## config.mk

```make
export PLATFORM = asap7
export DESIGN_NAME = mem_arbiter
export DESIGN_NICKNAME = d
export VERILOG_FILES = /design/src/rtl/mem_defs_pkg.sv /design/src/rtl/mem_arbiter_byte_lane.sv /design/src/rtl/mem_arbiter.sv
export SDC_FILE = /design/constraint.sdc
export NUM_CORES = 1
export LEC_CHECK = 0
export ABC_AREA = 1
export BUFFER_PORTS_ARGS = -buffer_cell BUFx2_ASAP7_75t_R
export CAP_MARGIN = 10
export CORE_AREA = 2 2 18.5 21.9
export CORNER = WC
export DETAILED_ROUTE_END_ITERATION = 16
export DIE_AREA = 0 0 20.5 23.9
export GPL_ROUTABILITY_DRIVEN = 0
export PLACE_DENSITY = 0.73
export SETUP_SLACK_MARGIN = 50.0
export SLEW_MARGIN = 10
export SYNTH_ARGS = -nofsm -noshare
export SYNTH_HDL_FRONTEND = slang
export SYNTH_SLANG_ARGS = --single-unit
```

## constraint.sdc

```tcl
# times in ps, capacitances in fF
create_clock -name clk -period 650 [get_ports clk]
set_input_delay 0 -clock clk [delete_from_list [all_inputs] [get_ports clk]]
set_output_delay 0 -clock clk [all_outputs]
set_load 1 [all_outputs]
```

## src/rtl/mem_defs_pkg.sv

```systemverilog
// Shared definitions for the SRAM arbiter: op encodings, FSM states, byte-enable constants.
package mem_defs;

    localparam logic [3:0] OP_NONE = 4'b0000;
    localparam logic [3:0] OP_LW   = 4'b1000;
    localparam logic [3:0] OP_LB   = 4'b1001;
    localparam logic [3:0] OP_LBU  = 4'b1010;
    localparam logic [3:0] OP_SW   = 4'b1100;
    localparam logic [3:0] OP_SB   = 4'b1101;

    localparam logic [3:0] BE_NONE = 4'b1111;

    typedef enum logic [1:0] {
        ST_IDLE,
        ST_ACCESS,
        ST_DONE
    } state_t;

    // Undefined encodings with bit3 set behave like OP_NONE.
    function automatic logic is_mem_op(input logic [3:0] op);
        return op inside {OP_LW, OP_LB, OP_LBU, OP_SW, OP_SB};
    endfunction

    function automatic logic is_write(input logic [3:0] op);
        return op[3] & op[2];
    endfunction

endpackage

```

## src/rtl/mem_arbiter_byte_lane.sv

```systemverilog
// Byte-lane steering: store byte enables and lane replication, load byte extraction and extension.
module byte_lane
    import mem_defs::*;
(
    input  logic [3:0]  op,
    input  logic [1:0]  offset,
    input  logic [31:0] store_data,
    input  logic [31:0] read_data,
    output logic [3:0]  be_n,
    output logic [31:0] write_data,
    output logic [31:0] load_data
);

    logic [7:0] sel_byte;

    assign sel_byte = read_data[{offset, 3'b000} +: 8];

    // NOTE: every output gets a default before the case, so no path can infer a latch.
    always_comb begin
        be_n       = 4'b0000;
        write_data = store_data;
        load_data  = read_data;
        case (op)
            OP_SB: begin
                be_n       = ~(4'b0001 << offset);
                write_data = {4{store_data[7:0]}};
            end
            OP_LB:   load_data = {{24{sel_byte[7]}}, sel_byte};
            OP_LBU:  load_data = {24'h000000, sel_byte};
            default: ;
        endcase
    end

endmodule

```

## src/rtl/mem_arbiter.sv

```systemverilog
// Arbitrates the single external SRAM between instruction fetch and the MEM-stage load/store unit.
module mem_arbiter
    import mem_defs::*;
#(
    parameter int WAIT_CYCLES = 2,
    parameter int ADDR_W      = 20
) (
    input  logic              clk,
    input  logic              rst,
    input  logic [3:0]        ifOp_i,
    input  logic [31:0]       ifAddr_i,
    input  logic [3:0]        memOp_i,
    input  logic [31:0]       memAddr_i,
    input  logic [31:0]       memData_i,
    output logic [31:0]       inst_o,
    output logic              instValid_o,
    output logic [31:0]       memData_o,
    output logic              memValid_o,
    output logic              stallReq_o,
    output logic [ADDR_W-1:0] sram_addr_o,
    output logic [31:0]       sram_data_o,
    input  logic [31:0]       sram_data_i,
    output logic              sram_dataOe_o,
    output logic              sram_ce_n_o,
    output logic              sram_oe_n_o,
    output logic              sram_we_n_o,
    output logic [3:0]        sram_be_n_o
);

    localparam int               CNT_W    = (WAIT_CYCLES > 1) ? $clog2(WAIT_CYCLES) : 1;
    localparam logic [CNT_W-1:0] CNT_LOAD = CNT_W'(WAIT_CYCLES - 1);

    state_t            state, state_next;
    logic [CNT_W-1:0]  cnt;
    logic [3:0]        cur_op;
    logic [ADDR_W+1:0] cur_addr;
    logic [31:0]       cur_data;
    logic              cur_fetch;
    logic              pend_valid;
    logic [ADDR_W+1:0] pend_addr;

    logic if_req, mem_req, if_new, mem_new, take_pend, start, last_beat, cur_write;
    logic [3:0]  lane_be_n;
    logic [31:0] lane_wdata, lane_load;
    logic        unused_addr_bits;

    assign unused_addr_bits = ^{ifAddr_i[31:ADDR_W+2], memAddr_i[31:ADDR_W+2]};

    assign if_req    = (ifOp_i == OP_LW);
    assign mem_req   = is_mem_op(memOp_i);
    assign cur_write = is_write(cur_op);
    assign last_beat = (state == ST_ACCESS) && (cnt == '0);
    assign take_pend = (state == ST_DONE) && pend_valid;
    assign start     = if_new || mem_new || take_pend;

    // In DONE the source just served still presents its old op until the pipeline
    // advances at the end of this cycle, so only the other source counts as new.
    always_comb begin
        if_new  = 1'b0;
        mem_new = 1'b0;
        if (state == ST_IDLE) begin
            mem_new = mem_req;
            if_new  = if_req && !mem_req;
        end else if (state == ST_DONE && !pend_valid) begin
            mem_new = mem_req && cur_fetch;
            if_new  = if_req && !cur_fetch;
        end
    end

    always_comb begin
        state_next = state;
        case (state)
            ST_IDLE:   if (start) state_next = ST_ACCESS;
            ST_ACCESS: if (cnt == '0) state_next = ST_DONE;
            ST_DONE:   state_next = start ? ST_ACCESS : ST_IDLE;
            default:   state_next = ST_IDLE;
        endcase
    end

    // NOTE: sequential state uses non-blocking assignments so every register samples pre-edge values.
    always_ff @(posedge clk or negedge rst) begin
        if (!rst) begin
            state      <= ST_IDLE;
            cnt        <= '0;
            cur_op     <= OP_NONE;
            cur_addr   <= '0;
            cur_data   <= '0;
            cur_fetch  <= 1'b0;
            pend_valid <= 1'b0;
            pend_addr  <= '0;
            inst_o     <= '0;
            memData_o  <= '0;
        end else begin
            state <= state_next;
            if (start) begin
                cnt <= CNT_LOAD;
                if (take_pend) begin
                    cur_op     <= OP_LW;
                    cur_addr   <= pend_addr;
                    cur_fetch  <= 1'b1;
                    pend_valid <= 1'b0;
                end else if (mem_new) begin
                    cur_op    <= memOp_i;
                    cur_addr  <= memAddr_i[ADDR_W+1:0];
                    cur_data  <= memData_i;
                    cur_fetch <= 1'b0;
                    // A fetch arriving together with a data access waits its turn.
                    if (state == ST_IDLE && if_req) begin
                        pend_valid <= 1'b1;
                        pend_addr  <= ifAddr_i[ADDR_W+1:0];
                    end
                end else begin
                    cur_op    <= OP_LW;
                    cur_addr  <= ifAddr_i[ADDR_W+1:0];
                    cur_fetch <= 1'b1;
                end
            end else if (state == ST_ACCESS && cnt != '0) begin
                cnt <= cnt - 1'b1;
            end
            if (last_beat && !cur_write) begin
                if (cur_fetch) inst_o    <= lane_load;
                else           memData_o <= lane_load;
            end
        end
    end

    byte_lane u_byte_lane (
        .op         (cur_op),
        .offset     (cur_addr[1:0]),
        .store_data (cur_data),
        .read_data  (sram_data_i),
        .be_n       (lane_be_n),
        .write_data (lane_wdata),
        .load_data  (lane_load)
    );

    always_comb begin
        sram_ce_n_o   = (state != ST_ACCESS);
        sram_oe_n_o   = !((state == ST_ACCESS) && !cur_write);
        sram_we_n_o   = !((state == ST_ACCESS) && cur_write);
        sram_dataOe_o = (state == ST_ACCESS) && cur_write;
        sram_be_n_o   = BE_NONE;
        if (state == ST_ACCESS) sram_be_n_o = cur_write ? lane_be_n : 4'b0000;
    end

    assign sram_addr_o = cur_addr[ADDR_W+1:2];
    assign sram_data_o = lane_wdata;
    assign instValid_o = (state == ST_DONE) && cur_fetch;
    assign memValid_o  = (state == ST_DONE) && !cur_fetch;
    // Inputs stay live during reset, so the stall request is masked explicitly.
    assign stallReq_o  = rst && ((state == ST_ACCESS) || start);

endmodule

```

# After elaboration in Yosys (flattened, before gate mapping)
# Cells that the tools add are included.
[classes] reduce_logical=34 eq_ne=14 bitwise=5 add_sub_neg=1 n_mux=24 shifts=2
[op_table] cell="$pmux 32 s2" n=1
[op_table] cell="$mux 22" n=2
[op_table] cell="$eq 4x4->1 const B" n=9
[op_table] cell="$mux 32" n=1
[op_table] cell="$shiftx 32x6->8" n=1
[op_table] cell="$mux 4" n=5
[op_table] cell="$logic_and 1x1->1" n=14
[op_table] cell="$mux 1" n=12
[op_table] cell="$logic_not 1->1" n=6
[op_table] cell="$pmux 2 s3" n=1
[op_table] cell="$reduce_and 2->1" n=3
[op_table] cell="$reduce_and 3->1" n=2
[op_table] cell="$reduce_bool 2->1" n=3
[op_table] cell="$reduce_bool 5->1" n=1
[op_table] cell="$mux 2" n=2
[op_table] cell="$ne 2x2->1 const B" n=2
[op_table] cell="$not 4->4" n=1
[op_table] cell="$reduce_and 4->1" n=1
[op_table] cell="$shl 1x2->4 const A" n=1
[op_table] cell="$logic_or 1x1->1" n=3
[op_table] cell="$not 1->1" n=3
[op_table] cell="$eq 2x1->1 const B" n=1
[op_table] cell="$eq 2x2->1 const B" n=1
[op_table] cell="$logic_not 2->1" n=1
[op_table] cell="3 further kinds" n=3
[word_totals] inputBits=138 elab_cells=90 regBits=149

# Longest topological paths before layout
# Gate-level depths: netlist (run 1).
[logic_depth] depth_word=9 depth_mapped=10

# By module
# From an unflattened synthesis (run 1), not the netlist that was laid out.
[hier_totals] cells_unflattened=1021 area_unflattened_um2=130.462
[modules_own_cells] module="mem_arbiter" area_per_inst_um2=110.925 seq_area_each_um2=56.483 instances=1 cells_each=816
[modules_own_cells] module="byte_lane" area_per_inst_um2=19.537 seq_area_each_um2=0.000 instances=1 cells_each=205

# Worst setup path after synthesis (run 1)
# Ideal clock, no wire load.
[synth_timing] kind="register to register" from="register pend_valid" to="register cur_addr[19]" t_required_ps=613.5 path_slack_ps=208.6 path_stages_with_launch=9 arrival_time_ps=404.8 setup_time_ps=36.5 cell_sequence="DFFASRHQNx1 -> INVx1 -> AND3x1 -> BUFx3 -> AOI21x1 -> NAND3x1 -> BUFx2 -> OAI21x1 -> NAND2x1"
[synth_between] elab_chain_cells=6
[synth_lines] item="start: declaration" line="mem_arbiter.sv:39" rtl="logic pend_valid;"
[synth_lines] item="start signal: assignment" line="mem_arbiter.sv:89" rtl="pend_valid <= 1'b0;"
[synth_lines] item="start signal: assignment" line="mem_arbiter.sv:101" rtl="pend_valid <= 1'b0;"
[synth_lines] item="start signal: assignment" line="mem_arbiter.sv:109" rtl="pend_valid <= 1'b1;"
[synth_lines] item="$logic_not 1->1" line="mem_arbiter.sv:64" rtl="end else if (state == ST_DONE && !pend_valid) begin"
[synth_lines] item="$logic_and 1x1->1" line="mem_arbiter.sv:64"
[synth_lines] item="$mux 1" line="mem_arbiter.sv:64"
[synth_lines] item="$mux 1" line="mem_arbiter.sv:61" rtl="if (state == ST_IDLE) begin"
[synth_lines] item="$mux 22 or $logic_or 1x1->1 (tied branches)" line="mem_arbiter.sv:102, mem_arbiter.sv:54"
[synth_lines] item="$mux 22 or $logic_or 1x1->1 (tied branches)" line="mem_arbiter.sv:97, mem_arbiter.sv:54"
[synth_lines] item="end signal: assignment" line="mem_arbiter.sv:99" rtl="cur_addr <= pend_addr;"
[synth_lines] item="end signal: assignment" line="mem_arbiter.sv:104" rtl="cur_addr <= memAddr_i[ADDR_W+1:0];"
[synth_lines] item="end signal: assignment" line="mem_arbiter.sv:114" rtl="cur_addr <= ifAddr_i[ADDR_W+1:0];"
[synth_lines] item="end: declaration" line="mem_arbiter.sv:36" rtl="logic [ADDR_W+1:0] cur_addr;"
# Parallel ways exist; a longest one is shown, timed or not.
# A chain may end at the register's enable or synchronous reset.

# Final worst setup path (run 1)
[layout_timing] from="register state[1]" to="register cur_addr[3]"
[layout_between] elab_chain_cells=6
[layout_lines] item="start: declaration" line="mem_arbiter.sv:33" rtl="state_t state, state_next;"
[layout_lines] item="start signal: assignment" line="mem_arbiter.sv:94" rtl="state <= state_next;"
[layout_lines] item="$eq 2x2->1" line="mem_arbiter.sv:53, mem_arbiter.sv:64"
[layout_lines] item="$logic_and 1x1->1" line="mem_arbiter.sv:64"
[layout_lines] item="$mux 1" line="mem_arbiter.sv:64"
[layout_lines] item="$mux 1" line="mem_arbiter.sv:61"
[layout_lines] item="$mux 22 or $logic_or 1x1->1 (tied branches)" line="mem_arbiter.sv:102, mem_arbiter.sv:54"
[layout_lines] item="$mux 22 or $logic_or 1x1->1 (tied branches)" line="mem_arbiter.sv:97, mem_arbiter.sv:54"
# Parallel ways exist; a longest one is shown, timed or not.

==> impl_metrics.toml, run 1 <==
[run_status]
status = "completed"

[cells_and_area]
drive_above_1_share = 0.499
final_area_um2 = 192
seqCellArea_um2 = 56.5
area_growth_pct = 50.9
instances_no_fill = 1917
multiInputGateArea_um2 = 57.9
antennaDiodeCount = 0
nNetsFinal = 1897
fillers = 1381
fin_util = 0.595

[sta]
worst_pin_slew_ps = 267
slew-limit-headroom = 0.164
period_needed_ps = 577
setup_viol_count_final = 0
tns_ps = 0
rsz0062_at_grt = "no"
min_period_over_period = 0.888
finClkSkew_ps = 10.2
drv_slew = 0
hold_ws_ps = 4.13
max_freq_mhz = 1730
hold_violations = 0

[clock_network]
clkTransAtPathRegs_ps = 25
clk_path_buf_depth = 2
cts_buffers = 17
clk_latency_ps = 130
cts-root-buf = "BUFx4"
htree_levels = 4
cts_tree = "built"
cts.sinks = 149

[worst_setup_path]
cp_top_family = "buffers and inverters"
cp_slowest_cell = "BUFx3"
worst-path-stages = 10
crit_required_ps = 748
endpoint = "cur_addr[3]"
path_cells = "INVx2 -> AOI21x1 -> BUFx3 -> NAND3x1 -> BUFx2 -> AOI21x1 -> BUFx2 -> OAI21x1 -> BUFx2 -> NAND2x1"
r2r_cells = 10
timing.reg2reg.setup_slack_ps = 73
end_kind = "register"
crit_start = "state[1]"
critPathLaunchType = "register"
cp_num_buf_inv = 5
path_max_fanout = 48
r2r-end = "cur_addr[3]"
crit_top_cell = "BUFx2"
cp_slowest_stage_delay_ps = 125
timing.rr.start = "state[1]"
critPathArrivalTime_ps = 675
path_class = "register to register"

[global_routing]
grt.total_usage = 0.0935
grt_pass1_vias = 10300
grt_max_degree = 71
grt_pass1_wl_um = 5720
grt_remaining_overflow = 0

[floorplan]
die_x_um = 20.5
die_h_um = 23.9
die_area_um2 = 490
initial_core_util = 0.394
num_rows = 73
num_io_pins = 265
core_area_um2 = 324

[drt]
drc = 0
wl_per_cell_um = 2.21
ant_nets = 0
avgViaCountPerCell = 6.37
vias = 12200
dr_wl_m3_um = 2190
m4_length_um = 558
drt_iter0_drc = 242
dr.pass1.iters = 4
wl_m2_um = 1270
drt_wl_total_um = 4230

[flow_run]
drv_cap = 0

[min_path]
hp-class = "input pin to register"

[yosys]
synth-seq-cells = 149
yosysWarnings = 1
yosysSeqAreaShare = 0.443
synthDistinctLibCells = 22
syn_avg_cell_area_um2 = 0.138
syn_area_um2 = 128
synthesis.instances = 922

[placement]
port_buffers = 244
dp.cells = 1396
dp_hpwl_um = 2570
dpl-instance-area_um2 = 152

[power_and_ir_drop]
leakage_nw = 1910
max-vdd-ir-drop_mv = 3.71
power_per_cell_area_nw_per_um2 = 7600
## where the power goes
group | switching (mW) | internal, mW
clock network | 0.0871 | 0.112
logic | 0.436 | 0.400
registers | 0.0570 | 0.369
total | 0.580 | 0.880
## cells in the final DEF (no fill, tap or decap), types with 4 or more instances in the layout
cell type / n
AOI21x1: 104
AOI22x1: 32
NOR2x1: 58
INVx2: 5
NAND3x1: 49
AO21x1: 80
NAND2x2: 4
NAND2x1: 38
DFFASRHQNx1: 149
AND3x1: 38
INVx3: 4
AND2x2: 75
BUFx2: 746
TIEHIx1: 149
INVx1: 137
BUFx3: 6
BUFx10: 20
OAI21x1: 51
## how the worst min path moves through the flow
stage,slack (ps),endpoint,from,depth (start not counted)
final,4,memData_o[14],sram_data_i[14],6
after global routing,0.1,inst_o[14],sram_data_i[14],6
after CTS,-84,cur_data[20],memData_i[20],3
after detailed placement,32,inst_o[6],rst,1
after global placement,34,inst_o[1],rst,1
after floorplan,-28,cnt,rst,0
## synthesized netlist by cell type
| master | number | share of area |
|---|---|---|
| DFFASRHQNx1 | 149 | 0.44 |
| INVx1 | 137 | 0.047 |
| AOI21x1 | 104 | 0.095 |
| AO21x1 | 80 | 0.055 |
| AND2x2 | 75 | 0.051 |
| BUFx2 | 70 | 0.040 |
| NOR2x1 | 58 | 0.040 |
| OAI21x1 | 51 | 0.047 |
| NAND3x1 | 49 | 0.062 |
| AND3x1 | 38 | 0.026 |
| NAND2x1 | 38 | 0.026 |
| AOI22x1 | 32 | 0.037 |
| BUFx3 | 17 | 0.012 |
| INVx2 | 6 | 0.0027 |
| NAND2x2 | 4 | 0.0046 |
| NOR2x2 | 3 | 0.0034 |
| OA21x2 | 3 | 0.0024 |
| OAI22x1 | 3 | 0.0034 |
| BUFx4f | 2 | 0.0018 |
| OR2x2 | 1 | 0.00069 |
| TIEHIx1 | 1 | 0.00034 |
| XOR2x2 | 1 | 0.0013 |
## tightest hold or removal path: cells and delay by family
kind | cells | cell delay (ps)
AOI/OAI and AO/OA | 2 | 44
buffers and inverters | 4 | 110
## registers in the layout, indices dropped and copies added (netlist names)
name and cells:
cur_addr 22, cnt 1, cur_fetch 1, cur_op 4
pend_valid 1, memData_o 32, cur_data 32, pend_addr 22
inst_o 32, state 2
## final cells by class
cell class / count / area share
clock buffers: 22 / 0.0221
clock inverters: 9 / 0.00417
inverters: 143 / 0.0330
multi-input cells: 540 / 0.301
flip-flops and latches: 149 / 0.293
well taps: 146 / 0.0221
tie cells: 149 / 0.0339
repair buffers: 759 / 0.290
## timing repair
item | in CTS | in global routing
endpoints found under the hold margin | 213 | 71
setup buffers | 0 | 5
hold buffers | 289 | 196
setup endpoints to repair | 1 | 1
## logic make-up (layout without fill, tap and decap cells)
family,Yosys count,in the layout,share of synthesized area
AND/OR/NAND/NOR,266,266,0.214
buffers and inverters,232,933,0.103
AO/OA/AOI/OAI,273,273,0.239
flip-flops,149,149,0.443
other,1,149,0.000343
XOR/XNOR,1,1,0.00126
## through the flow
step	setup slack, ps	total power, mW
2_1_floorplan	209	0.941
3_3_place_gp	134	1.10
3_5_place_dp	131	1.10
4_1_cts	50.7	1.40
5_1_grt	53.4	1.52
6_report	72.5	1.46
## metal layers
layer  vias up  GRT usage
M5           2     0.0330
M4         164     0.0396
M3        1019      0.193
M2        6564      0.191
M1        4463          -
M6           0          0
M7           -          0
No activity file was read; power rests on OpenSTA's default activity.
==> inputs of run 2 (changes only) <==
- ABC_AREA: 1 -> not set
- CORE_AREA: 2 2 18.5 21.9 -> 2 2 18 21.3
- DIE_AREA: 0 0 20.5 23.9 -> 0 0 20 23.3
==> run 2 against run 1 <==
Against the previous run:
- via count decreased by 7.0%
- first-iteration DRC count increased by 28%
- maximum frequency increased by 3.0%
- clock skew decreased by 1.2 ps
- combinational power decreased by 15%
- die area decreased by 4.9%
- worst hold slack improved by 1.6 ps
- cell count decreased by 9.0%
- critical endpoint is now memData_o[17]
- largest cell class is now flip-flops and latches
- largest power group unchanged
==> impl_metrics.toml, run 2 <==
[sta]
rsz0062_at_grt = "no"
worst_pin_slew_ps = 270
period_needed_ps = 560
drv_slew = 0
layout_setup_ws_ps = 89.6
max_freq_mhz = 1780
finClkSkew_ps = 8.97
tns_ps = 0
hold_violations = 0
setup_viol_count_final = 0
min_period_over_period = 0.862
slew-limit-headroom = 0.156

[clock_network]
cts_tree = "built"
cts.sinks = 149
cts_buffers = 17
htree_levels = 4
cts-root-buf = "BUFx4"
clkTransAtPathRegs_ps = 23
clk_latency_ps = 125
clk_path_buf_depth = 2

[drt]
ant_nets = 0
wl_m2_um = 1200
avgViaCountPerCell = 6.51
dr.pass1.iters = 4
drc = 0
drt_wl_total_um = 3910
m4_length_um = 544
drt_iter0_drc = 309
wl_per_cell_um = 2.24
vias = 11400
dr_wl_m3_um = 1990

[yosys]
synth_ff_type = "DFFASRHQNx1"
synth.most_common_cell = "DFFASRHQNx1"
yosysWarnings = 1
yosysSeqAreaShare = 0.471
synth_compound_area_frac = 0.236
synthArstFlopShare = 1.00
synth_xor_xnor_area_share = 0.00134
syn_area_um2 = 120
yosys.area.top_type_share = 0.471
synthAdderAreaFrac = 0
synth_commonest_cells = "149 x DFFASRHQNx1, 128 x INVx1, 82 x AO21x1"
syn_avg_cell_area_um2 = 0.142
synth-seq-cells = 149
synthesis.instances = 845
yosys.area.top_type = "DFFASRHQNx1"
synth_comb_area_leader = "compound AO/OA/AOI/OAI gates"
yosys-top-cells-area = "DFFASRHQNx1 47%, AO21x1 6.0%, AOI22x1 5.8%"
synthDistinctLibCells = 39
yosys.area_share.simple = 0.153

[floorplan]
core_area_um2 = 301
die_x_um = 20
num_io_pins = 265
die_area_um2 = 466
initial_core_util = 0.398
die_h_um = 23.3
num_rows = 70

[worst_setup_path]
critPathArrivalTime_ps = 676
critPathLaunchType = "register"
path_class = "register to register"
crit_required_ps = 766
end_kind = "register"
path_max_fanout = 24

[cells_and_area]
antennaDiodeCount = 0
area_growth_pct = 46.4
top_regs = "cur_data: 32 flops, inst_o: 32 flops, memData_o: 32 flops"
final_cell_mix = "685 x BUFx2, 149 x DFFASRHQNx1, 149 x TIEHIx1"
nNetsFinal = 1730
final_common_cell = "BUFx2"
instances_no_fill = 1745
seqCellArea_um2 = 56.5
fillers = 1346
final_area_um2 = 176
multiInputGateArea_um2 = 47.0
drive_above_1_share = 0.518

[placement]
dp_hpwl_um = 2450
dpl-instance-area_um2 = 139
port_buffers = 244
dp.cells = 1283
preCtsSetupSlack_ps = 136

[global_routing]
grt.total_usage = 0.0902
grt_max_degree = 73
grt_pass1_wl_um = 5340
grt_pass1_vias = 9681
grt_remaining_overflow = 0

[power_and_ir_drop]
p_total_mw = 1.35
max-vdd-ir-drop_mv = 3.65
leakage_nw = 1710
power_per_cell_area_nw_per_um2 = 7720

[flow_run]
drv_cap = 0

[run_status]
status = "completed"

[min_path]
hp-class = "input pin to register"
-- run 2: worst paths after layout --
check / start / to / slack, ps / cells after the start
max: state[0] / memData_o[17] / 90 / 6
min: sram_data_i[15] / memData_o[15] / 6 / 6
max reg2reg: state[0] / memData_o[17] / 90 / 6
min reg2reg: memData_o[23] / memData_o[23] / 84 / 1
max in group asynchronous: rst / cur_data[29] / 529 / 6
min in group asynchronous: rst / cur_data[12] / 15 / 7
-- run 2: cell type report --
class | instances | area share
Sequential cell | 149 | 0.322
Timing Repair Buffer | 691 | 0.289
Multi-Input combinational cell | 453 | 0.268
Tie cell | 149 | 0.0371
Inverter | 131 | 0.0331
Tap cell | 140 | 0.0233
Clock buffer | 23 | 0.0232
Clock inverter | 9 | 0.00482
-- run 2: through the flow --
| step | hold WS, ps | util |
|---|---|---|
| 4_1_cts | -74.1 | 0.543 |
| 2_1_floorplan | -28.2 | - |
| 5_1_grt | -0.204 | 0.583 |
| 6_report | 5.71 | 0.583 |
| 3_3_place_gp | 16.5 | 0.462 |
| 3_5_place_dp | 19.3 | 0.462 |
-- run 2: what timing repair did --
item | 4_1_cts | 5_1_grt
endpoints found under the setup margin | 0 | 4
hold buffers | 264 | 165
setup buffers | 0 | 0
hold endpoints to repair | 193 | 115
-- run 2: worst max-delay path: stages (launching register included) --
cell         delay, ps
DFFASRHQNx1        161
INVx2               39
AND3x1              55
AND3x2              70
OA21x2             129
AOI22x1             40
BUFx2               41
-- run 2: cells by family after synthesis --
| logic type | count (synthesis) |
|---|---|
| flops | 149 |
| simple gates | 198 |
| buf+inv | 243 |
| xor+xnor | 1 |
| other cells | 1 |
| compound gates | 253 |
-- run 2: where the power goes --
| group | switching, mW | leakage, nW | internal (mW) | total, mW |
|---|---|---|---|---|
| logic | 0.336 | 1250 | 0.377 | 0.715 |
| registers | 0.0796 | 369 | 0.368 | 0.448 |
| clock network | 0.0871 | 95.9 | 0.106 | 0.193 |
| total | 0.503 | 1710 | 0.850 | 1.35 |
-- run 2: routing by layer --
layer | vias to the layer above | part of all wire | global-route usage
M7 | - | 0 | 0
M6 | 0 | 0 | 0
M5 | 2 | 0.045 | 0.0274
M4 | 148 | 0.14 | 0.0400
M3 | 1017 | 0.51 | 0.193
M2 | 6073 | 0.31 | 0.179
M1 | 4118 | - | -
==> inputs of run 3 (changes only) <==
==> constraint.sdc (replaced) <==
# times in ps, capacitances in fF
create_clock -name clk -period 650 [get_ports clk]
set_input_delay 97.5 -clock clk [delete_from_list [all_inputs] [get_ports clk]]
set_output_delay 97.5 -clock clk [all_outputs]
set_load 1 [all_outputs]
==> run 3 against run 2 <==
Against the previous run:
- total power is 8.9% lower
- clock skew is 1.0 ps lower
- setup slack worse by 14 ps
- global-route usage is 0.77 points lower
- critical path type is now register to primary output
- first-iteration DRC count is 18% lower
- maximum frequency is 2.5% lower
- combinational power is 16% lower
- critical endpoint is now sram_data_o[13]
- die area stayed put
- via count is 19% lower
==> impl_metrics.toml, run 3 (synthesis gave the netlist of run 2 again) <==
[sta]
drv_slew = 0
tns_ps = 0
setup_viol_count_final = 0
period_needed_ps = 575
finClkSkew_ps = 7.94
hold_violations = 0
min_period_over_period = 0.884
rsz0062_at_grt = "no"
max_freq_mhz = 1740
worst_pin_slew_ps = 245
slew-limit-headroom = 0.236

[min_path]
min-delay-start = "ifAddr_i[19]"
holdPathStages = 2
hp-class = "input pin to register"
hold_end = "pend_addr[19]"

[cells_and_area]
antennaDiodeCount = 0
final_cell_mix = "317 x BUFx2, 149 x DFFASRHQNx1, 149 x TIEHIx1"
final_common_cell = "BUFx2"
fin_util = 0.496
nNetsFinal = 1368
drive_above_1_share = 0.378
area_growth_pct = 24.4
final_area_um2 = 149
fillers = 1528
top_regs = "cur_data: 32 flops, inst_o: 32 flops, memData_o: 32 flops"

[drt]
wl_per_cell_um = 2.36
dr.pass1.iters = 4
drc = 0
wl_m2_um = 1070
vias = 9151
drt_iter0_drc = 253
drt_wl_total_um = 3250
m4_length_um = 446
ant_nets = 0
dr_wl_m3_um = 1540
avgViaCountPerCell = 6.63

[placement]
dpl-instance-area_um2 = 139
dp_hpwl_um = 2460
port_buffers = 244

[floorplan]
die_h_um = 23.3
die_x_um = 20
num_io_pins = 265
die_area_um2 = 466
num_rows = 70
core_area_um2 = 301
initial_core_util = 0.398

[worst_setup_path]
path_max_fanout = 13
r2r-end = "memData_o[15]"
crit_required_ps = 553
critPathArrivalTime_ps = 477
r2r_cells = 5
end_kind = "primary output"
critPathLaunchType = "register"
timing.reg2reg.setup_slack_ps = 149
timing.rr.start = "cur_addr[1]"
path_class = "register to primary output"

[power_and_ir_drop]
leakage_nw = 1380
p_total_mw = 1.23
power_per_cell_area_nw_per_um2 = 8270
max-vdd-ir-drop_mv = 2.88

[clock_network]
clkTransAtPathRegs_ps = 24
cts_buffers = 17
cts-root-buf = "BUFx4"
cts.sinks = 149
cts_tree = "built"
htree_levels = 4
clk_latency_ps = 126
clk_path_buf_depth = 2

[global_routing]
grt_pass1_wl_um = 4850
grt_max_degree = 74
grt.total_usage = 0.0825
grt_pass1_vias = 8573
grt_remaining_overflow = 0

[run_status]
status = "completed"

[flow_run]
drv_cap = 0
[run 3: cell types whose count changed in the layout (fill, tap and decap cells not counted), moves of 2 or more]
cell,before,now
BUFx2,685,317
INVx3,1,3
BUFx3,5,8
BUFx8,1,3
INVx4,5,3
INVx5,3,1
[run 3: area by class of cell]
type                            instances  area, µm²  area share
Multi-Input combinational cell        452       46.8       0.314
Timing Repair Buffer                  330       24.5       0.164
Tie cell                              149       6.52      0.0437
Sequential cell                       149       56.5       0.379
Tap cell                              140       4.08      0.0274
Clock buffer                           23       4.51      0.0302
Clock inverter                          6      0.496     0.00332
Inverter                              131       5.82      0.0390
[run 3: timing repair]
item | CTS | global route
resized for setup | 2 | 2
endpoints found under the hold margin | 90 | 20
setup buffers | 5 | 7
pin swaps | 0 | 1
endpoints found under the setup margin | 29 | 20
cloned | 0 | 0
hold buffers | 39 | 15
[run 3: worst max path at each step]
| stage | slack, ps | cells after the start | from | end |
|---|---|---|---|---|
| finish | 75 | 5 | cur_op[3] | sram_data_o[13] |
| floorplan | 202 | 6 | cur_fetch | stallReq_o |
| global route | 54 | 5 | cur_op[3] | sram_data_o[13] |
| CTS | 52 | 5 | cur_op[3] | sram_data_o[20] |
| global placement | 136 | 5 | state[1] | cur_addr[6] |
| detailed placement | 132 | 5 | state[1] | cur_addr[6] |
[run 3: per-layer routing]
metal	track usage	share of wire	vias to the layer above
M5	0.0320	0.059	2
M6	0	0	0
M2	0.165	0.33	4961
M3	0.165	0.47	646
M7	0	0	-
M1	-	-	3389
M4	0.0415	0.14	153
[run 3: worst max-delay path: stages (launching register included)]
cell	delay [ps]
DFFASRHQNx1	114
OR2x2	52
OR3x2	75
BUFx6f	50
AOI21x1	22
BUFx2	34
[run 3: report_power, final]
group	internal, mW	leakage [nW]	switching [mW]
Clock	0.115	100	0.0812
Sequential	0.368	369	0.0719
Combinational	0.298	908	0.299
Total	0.781	1380	0.452
[run 3: metrics by stage]
step           hold WS [ps]  setup slack, ps  std cells
2_1_floorplan          69.3              202        993
3_3_place_gp           83.0              136       1285
3_5_place_dp           84.1              132       1285
4_1_cts              0.0586             52.3       1358
5_1_grt               0.370             54.1       1380
6_report               8.95             75.1       1380
